==> src/rtl/fifo_pkg.sv <==
// Shared types and default sizing for the FIFO write-side arbiter.
package fifo_pkg;

    typedef enum logic {
        IDLE  = 1'b0,
        BURST = 1'b1
    } arb_state_t;

    localparam int unsigned DEF_WIDTH     = 8;
    localparam int unsigned DEF_NREQ      = 4;
    localparam int unsigned DEF_BURST_LEN = 4;

endpackage

==> src/rtl/fifo_wr_arbiter_rr_picker.sv <==
// Round-robin search: first set req bit at or after rr_ptr+1, wrapping mod NREQ.
module rr_picker
    import fifo_pkg::*;
#(
    parameter int unsigned NREQ = DEF_NREQ
) (
    input  logic [NREQ-1:0]         req,
    input  logic [$clog2(NREQ)-1:0] rr_ptr,
    output logic                    found,
    output logic [$clog2(NREQ)-1:0] index
);

    localparam int unsigned PW = $clog2(NREQ);

    always_comb begin : search
        int unsigned pos;
        pos   = 0;
        found = 1'b0;
        index = '0;
        // k runs 1..NREQ so the previous owner is considered last
        for (int unsigned k = 1; k <= NREQ; k++) begin
            pos = (32'(rr_ptr) + k) % NREQ;
            if (!found && req[pos]) begin
                found = 1'b1;
                index = PW'(pos);
            end
        end
    end

endmodule

==> src/rtl/fifo_wr_arbiter.sv <==
// Round-robin burst arbiter feeding the write port of a FIFO memory.
module fifo_wr_arbiter
    import fifo_pkg::*;
#(
    parameter int unsigned WIDTH     = DEF_WIDTH,
    parameter int unsigned NREQ      = DEF_NREQ,
    parameter int unsigned BURST_LEN = DEF_BURST_LEN
) (
    input  logic                    wclk,
    input  logic                    wrst_n,
    input  logic [NREQ-1:0]         req,
    input  logic [NREQ*WIDTH-1:0]   req_data,
    output logic [NREQ-1:0]         ack,
    input  logic                    full,
    output logic                    w_en,
    output logic [WIDTH-1:0]        data_in,
    output logic                    busy,
    output logic [$clog2(NREQ)-1:0] owner
);

    localparam int unsigned PW = $clog2(NREQ);
    localparam int unsigned CW = $clog2(BURST_LEN + 1);
    localparam logic [CW-1:0] LAST_CNT = CW'(BURST_LEN - 1);

    arb_state_t      r_state;
    logic [PW-1:0]   r_owner;
    logic [PW-1:0]   r_rr_ptr;
    logic [CW-1:0]   r_count;

    logic            w_found;
    logic [PW-1:0]   w_pick;
    logic            w_own_req;

    rr_picker #(
        .NREQ (NREQ)
    ) u_picker (
        .req    (req),
        .rr_ptr (r_rr_ptr),
        .found  (w_found),
        .index  (w_pick)
    );

    assign w_own_req = req[r_owner];

    // Gated by wrst_n so the reset edge itself can never write
    always_comb begin
        ack = '0;
        if (wrst_n && (r_state == BURST)) begin
            ack[r_owner] = w_own_req & ~full;
        end
    end

    assign w_en    = |ack;
    assign data_in = req_data[r_owner*WIDTH +: WIDTH];
    assign busy    = (r_state == BURST);
    assign owner   = r_owner;

    always_ff @(posedge wclk) begin
        if (!wrst_n) begin
            r_state  <= IDLE;
            r_count  <= '0;
            r_owner  <= '0;
            r_rr_ptr <= PW'(NREQ - 1);
        end else begin
            case (r_state)
                IDLE: begin
                    if (w_found) begin
                        r_owner <= w_pick;
                        r_count <= '0;
                        r_state <= BURST;
                    end
                end
                BURST: begin
                    // A dropped request ends the burst even while stalled by full
                    if (!w_own_req) begin
                        r_state  <= IDLE;
                        r_rr_ptr <= r_owner;
                    end else if (w_en) begin
                        r_count <= r_count + 1'b1;
                        if (r_count == LAST_CNT) begin
                            r_state  <= IDLE;
                            r_rr_ptr <= r_owner;
                        end
                    end
                end
                default: r_state <= IDLE;
            endcase
        end
    end

endmodule
==> config.mk <==
export PLATFORM = ihp-sg13g2
export DESIGN_NAME = fifo_wr_arbiter
export DESIGN_NICKNAME = d
export VERILOG_FILES = /design/src/rtl/fifo_pkg.sv /design/src/rtl/fifo_wr_arbiter_rr_picker.sv /design/src/rtl/fifo_wr_arbiter.sv
export SDC_FILE = /design/constraint.sdc
export NUM_CORES = 1
export LEC_CHECK = 0
export ABC_CLOCK_PERIOD_IN_PS = 1100
export BUFFER_PORTS_ARGS = -buffer_cell sg13g2_buf_2
export CELL_PAD_IN_SITES_DETAIL_PLACEMENT = 1
export CELL_PAD_IN_SITES_GLOBAL_PLACEMENT = 1
export CORE_MARGIN = 22
export CORE_UTILIZATION = 32
export DETAILED_ROUTE_END_ITERATION = 12
export MAX_ROUTING_LAYER = Metal4
export PLACE_DENSITY = 0.81
export SETUP_SLACK_MARGIN = 0.2
export SLEW_MARGIN = 0
export SYNTH_ARGS = -nofsm -noshare
export SYNTH_HDL_FRONTEND = slang
export SYNTH_SLANG_ARGS = --single-unit
export TNS_END_PERCENT = 20
==> constraint.sdc <==
create_clock -name wclk -period 1.1 [get_ports wclk]
set_input_delay 0.22 -clock wclk [delete_from_list [all_inputs] [get_ports wclk]]
set_output_delay 0.22 -clock wclk [all_outputs]
set_load 0.01 [all_outputs]
==> impl_metrics.yaml, run 1 <==
critical_path:
  critPathKind: "flip-flop to output port"
  cp_top_family: "buffers and inverters"
  r2r_slack_ps: 80
  crit_slowest_cell: "mux4_1"
  regToRegStartpoint: "owner[1]$_SDFFE_PN0P_"
  rr_endpoint: "r_rr_ptr[1]$_SDFFE_PN1P_"
  startpoint_type: "flip-flop"
  critPathMaxStageDelay_ps: 230
  reg2reg_depth: 6
  end_kind: "output port"
  path_max_fanout: 5
  crit_path_frequent_cell: "buf_2"
  cp.arrival_ps: 920
  cp.required_ps: 880
  critPathBufInv: 4
  crit_path_cell_trace: "buf_2 > buf_8 > buf_16 > mux4_1 > buf_2"
clocking:
  ctsLongestPathBuffers: 2
  numCtsBuffers: 3
  tritoncts: "done"
  htree_levels: 1
  clock-root-buffer: "buf_2"
  insertion_delay_ps: 150
  cts.sinks: 8
  clk_pin_slew_worst_paths_ps: 50
floorplan:
  fp.dieW_um: 108
  fp-row-count: 16
  tapCellCount: 0
  coreArea_um2: 3860
  ioPinCount: 55
  chipHeight_um: 108
  dieArea_um2: 11700
  initial_core_util: 0.339
drt:
  wl_per_cell_um: 31.2
  post-route-drc-count: 0
  vias: 895
  drtAntennaViolNets: 0
  first_pass_iters: 4
  wl_um: 4900
  viasPerCell: 5.70
  drt-initial-drc-count: 48
placed_design:
  hpwl_um: 4000
  routabilityCongestion: 0.656
  place_inst: 142
  portBuffers: 54
power:
  p_int_mw: 0.674
  clkPwrFrac: 0.129
  seq_power_share: 0.476
  leakage_nw: 106
  ir_drop_v: 0.00338
  p_switching_mw: 0.218
  swShare: 0.244
  powerDensity_nw_per_um2: 416
  combPwrFrac: 0.395
sta:
  fmax_ghz: 0.877
  skew_ps: 3.44
  rsz0062_at_grt: "true"
  drv_fanout: 0
  worst_pin_slew_ps: 146
  whs_ps: 344
  final.setup.worst_slack_ps: -39.9
  post-route-min-period_ps: 1140
  finalCritPeriodShare: 1.04
  final-max-slew-violation-count: 0
  setup_viol: 8
  hold_viol_final: 0
  slew_headroom: 0.942
  setup_tns_ps: -180
worst_hold_path:
  whs_path_depth: 2
  min_to: "r_rr_ptr[0]$_SDFFE_PN1P_"
  hold_class: "flip-flop to flip-flop"
  hp-start: "r_rr_ptr[0]$_SDFFE_PN1P_"
grt:
  grt-ovfl-total: 0
  antenna_found_initial: 0
  grt_max_degree: 9
  grt_pass1_wl_um: 6830
  grt_use_total: 0.0802
  grt_pass1_vias: 869
synth:
  ys_warn_count: 1
  synthDistinctLibCells: 25
  synth_flop_cell: "dfrbpq_1"
  syn_inst: 78
  ys_seq_area_frac: 0.299
  ys_ff_latch: 8
  synth.avg_cell_area_um2: 16.8
  netlist_area_um2: 1310
layout:
  final_cells: 157
  nets: 198
  final_cell_mix: "buf_2 (63), mux4_1 (9), inv_1 (9)"
  area_growth_pct: 63.4
  drive_above_1_share: 0.510
  n_antenna_cell: 0
  final_common_cell: "buf_2"
job:
  drv_cap: 0
outcome:
  status: "complete, but fails checks"
  violations: "negative setup slack"
power groups by stage:
stage / Clock (mW) / Combinational (mW) / Sequential [mW]
after global routing: 0.133 / 0.376 / 0.426
after CTS: 0.120 / 0.342 / 0.426
after detailed placement: 0 / 0.296 / 0.430
final: 0.115 / 0.352 / 0.424
after global placement: 0 / 0.285 / 0.429
after floorplan: 0 / 0.171 / 0.430
state kept, by name (all words and copies together) (netlist names):
signal and cells:
owner 2, r_rr_ptr 2, busy 1, r_count 3
metal layers:
metal	vias to the layer above	wire, um	track usage
Metal1	454	-	-
Metal2	413	2260	0.148
Metal3	28	2470	0.0883
Metal4	0	168	0.00173
Metal5	-	0	-
synth_stat cells, types with 2 or more instances:
library cell | count | area share
nor2_1 | 4 | 0.022
nor3_1 | 2 | 0.014
nand3_1 | 4 | 0.028
nor4_1 | 2 | 0.017
a21oi_1 | 4 | 0.028
inv_1 | 9 | 0.037
nand4_1 | 4 | 0.033
o21ai_1 | 8 | 0.055
nand2_1 | 3 | 0.017
buf_1 | 3 | 0.017
buf_8 | 2 | 0.036
and3_1 | 2 | 0.019
nand2b_1 | 3 | 0.021
dfrbpq_1 | 8 | 0.30
mux4_1 | 9 | 0.26
nand3b_1 | 2 | 0.019
tightest hold or removal path, stage by stage (launching register included):
cell      delay, ps
dfrbpq_1        190
a21oi_1          50
o21ai_1          60
how the worst max path moves through the flow:
stage	end	slack, ps	start	cells after the start
CTS	ack[3]	-10	owner[1]$_SDFFE_PN0P_	6
global placement	ack[2]	30	full	7
detailed placement	r_rr_ptr[1]$_SDFFE_PN1P_	10	full	5
floorplan	ack[2]	120	busy$_SDFF_PN0_	6
finish	data_in[4]	-40	owner[1]$_SDFFE_PN0P_	5
global route	ack[3]	-90	owner[1]$_SDFFE_PN0P_	6
through the flow:
stage          total power, mW  utilization  setup WS, ps  instance area (um^2)
2_1_floorplan            0.601            -           123                  1390
3_3_place_gp             0.713        0.488          30.8                  1890
3_5_place_dp             0.726        0.488          10.8                  1890
4_1_cts                  0.887        0.547         -12.7                  2110
5_1_grt                  0.934        0.555         -92.3                  2140
6_report                 0.892        0.555         -39.9                  2140
cell type report:
type | count | area [um^2]
inverter | 10 | 59.9
multi-input combinational | 54 | 822
fill | 282 | 1720
timing repair buffer | 74 | 778
clock buffer | 3 | 27.2
tie | 8 | 58.1
sequential | 8 | 396
timing repair:
item                       in CTS  in global routing
pin swaps                      15                  7
hold buffers                    0                  0
setup buffers                   9                  3
setup endpoints to repair      19                 22
gates resized for setup        14                  1
logic make-up after synthesis:
kind of cell	after synthesis	synth area share
and+or+nand+nor	31	0.234
buffers and inverters	15	0.0956
AOI/OAI and AO/OA	14	0.104
muxes	9	0.262
DFF	8	0.299
other	1	0.00554
No activity file was read; power rests on OpenSTA's default activity.
==> inputs of run 2 (changes only) <==
--- a/config.mk
+++ b/config.mk
@@ -5,15 +5,15 @@
 export SDC_FILE = /design/constraint.sdc
 export NUM_CORES = 1
 export LEC_CHECK = 0
-export ABC_CLOCK_PERIOD_IN_PS = 1100
+export ABC_CLOCK_PERIOD_IN_PS = 1400
 export BUFFER_PORTS_ARGS = -buffer_cell sg13g2_buf_2
 export CELL_PAD_IN_SITES_DETAIL_PLACEMENT = 1
 export CELL_PAD_IN_SITES_GLOBAL_PLACEMENT = 1
 export CORE_MARGIN = 22
-export CORE_UTILIZATION = 32
+export CORE_UTILIZATION = 34
 export DETAILED_ROUTE_END_ITERATION = 12
 export MAX_ROUTING_LAYER = Metal4
-export PLACE_DENSITY = 0.81
+export PLACE_DENSITY = 0.86
 export SETUP_SLACK_MARGIN = 0.2
 export SLEW_MARGIN = 0
 export SYNTH_ARGS = -nofsm -noshare
==> constraint.sdc (replaced) <==
create_clock -name wclk -period 1.4 [get_ports wclk]
set_input_delay 0.28 -clock wclk [delete_from_list [all_inputs] [get_ports wclk]]
set_output_delay 0.28 -clock wclk [all_outputs]
set_load 0.01 [all_outputs]
==> impl_metrics.yaml, run 2 (synthesized netlist as in run 1, its figures left out) <==
placed_design:
  routabilityCongestion: 0.767
  portBuffers: 54
  place_inst: 140
  hpwl_um: 3830
  dp_worst_setup_slack_ps: 145
power:
  powerDensity_nw_per_um2: 341
  ir_drop_v: 0.00193
  leakage_nw: 105
outcome:
  status: "finished clean"
drt:
  viasPerCell: 5.51
  wl_per_cell_um: 29.1
  route.metal4.wl_um: 128
  vias: 826
  post-route-drc-count: 0
  dr_wl_metal3_um: 1930
  first_pass_iters: 4
  wl_um: 4360
  drt-initial-drc-count: 43
  top_layer_used: "Metal4"
  routedLengthmetal2_um: 2300
  drtAntennaViolNets: 0
floorplan:
  chipHeight_um: 106
  fp-row-count: 16
  coreArea_um2: 3740
  initial_core_util: 0.350
  tapCellCount: 0
  fp.dieW_um: 106
  dieArea_um2: 11300
  ioPinCount: 55
layout:
  final_cells: 150
  largest_register_ff_count: 3
  n_antenna_cell: 0
  drive_above_1_share: 0.453
  nets: 191
  final_cell_mix: "buf_2 (58), buf_1 (10), mux4_1 (9), inv_1 (9)"
  largest-register: "r_count"
  n_fill_cell: 287
  area_growth_pct: 47.9
  multiInputGateArea_um2: 797
  regArea_um2: 396
  final_common_cell: "buf_2"
clocking:
  numCtsBuffers: 3
  clock-root-buffer: "buf_2"
  clk_pin_slew_worst_paths_ps: 60
  insertion_delay_ps: 160
  tritoncts: "done"
  htree_levels: 1
  ctsLongestPathBuffers: 2
  cts.sinks: 8
critical_path:
  end_kind: "output port"
  regToRegStartpoint: "owner[1]$_SDFFE_PN0P_"
  cp.required_ps: 1120
  crit_path_frequent_cell: "buf_1"
  critPathKind: "flip-flop to output port"
  cp_top_family: "buffers and inverters"
  path_max_fanout: 4
  crit_slowest_cell: "mux4_1"
  crit_path_start: "owner[1]$_SDFFE_PN0P_"
  crit_path_cell_trace: "buf_1 > buf_1 > mux4_1 > buf_2"
  cp.arrival_ps: 930
  startpoint_type: "flip-flop"
  critPathMaxStageDelay_ps: 250
  critPathBufInv: 3
grt:
  grt_use_total: 0.0736
  grt_pass1_wl_um: 6180
  antenna_found_initial: 0
  grt-ovfl-total: 0
  grt_pass1_vias: 820
  grt_max_degree: 9
sta:
  setup_viol: 0
  final.setup.worst_slack_ps: 185
  finalCritPeriodShare: 0.868
  fmax_ghz: 0.823
  setup_tns_ps: 0
  hold_viol_final: 0
  whs_ps: 293
  drv_fanout: 0
  post-route-min-period_ps: 1210
  final-max-slew-violation-count: 0
  rsz0062_at_grt: "true"
  slew_headroom: 0.907
  skew_ps: 5.55
  worst_pin_slew_ps: 234
worst_hold_path:
  hp-start: "wrst_n"
  hold_class: "primary input to flip-flop"
job:
  drv_cap: 0
## run 2: metrics by stage
stage,total power [mW],util,area (um^2)
2_1_floorplan,0.468,-,1360
3_3_place_gp,0.547,0.487,1830
3_5_place_dp,0.555,0.487,1830
4_1_cts,0.657,0.503,1880
5_1_grt,0.692,0.517,1940
6_report,0.661,0.517,1940
## run 2: layer usage
| layer | vias to the layer above | track usage |
|---|---|---|
| Metal2 | 364 | 0.142 |
| Metal4 | 0 | 0 |
| Metal1 | 440 | - |
| Metal3 | 22 | 0.0770 |
| Metal5 | - | - |
## run 2: layout make-up
type / count / area share
timing repair buffer: 67 / 0.310
multi-input combinational: 54 / 0.411
tie: 8 / 0.0300
inverter: 10 / 0.0309
sequential: 8 / 0.204
clock buffer: 3 / 0.0140
## run 2: worst paths after layout
kind	to	slack (ps)	cells after the start
setup reg to reg	r_rr_ptr[0]$_SDFFE_PN1P_	320	6
setup / recovery	data_in[1]	190	4
hold / removal	busy$_SDFF_PN0_	290	2
hold reg to reg	r_count[2]$_SDFFE_PN0P_	350	2
## run 2: power breakdown
group	switching (mW)	internal, mW	total [mW]
Clock	0.0562	0.0426	0.0989
Combinational	0.0965	0.130	0.227
Sequential	0.0124	0.323	0.335
## run 2: repair_timing
item	4_1_cts	5_1_grt
gates resized for setup	4	7
setup endpoints to repair	10	11
hold buffers	0	0
setup buffers	3	4
pin swaps	0	1
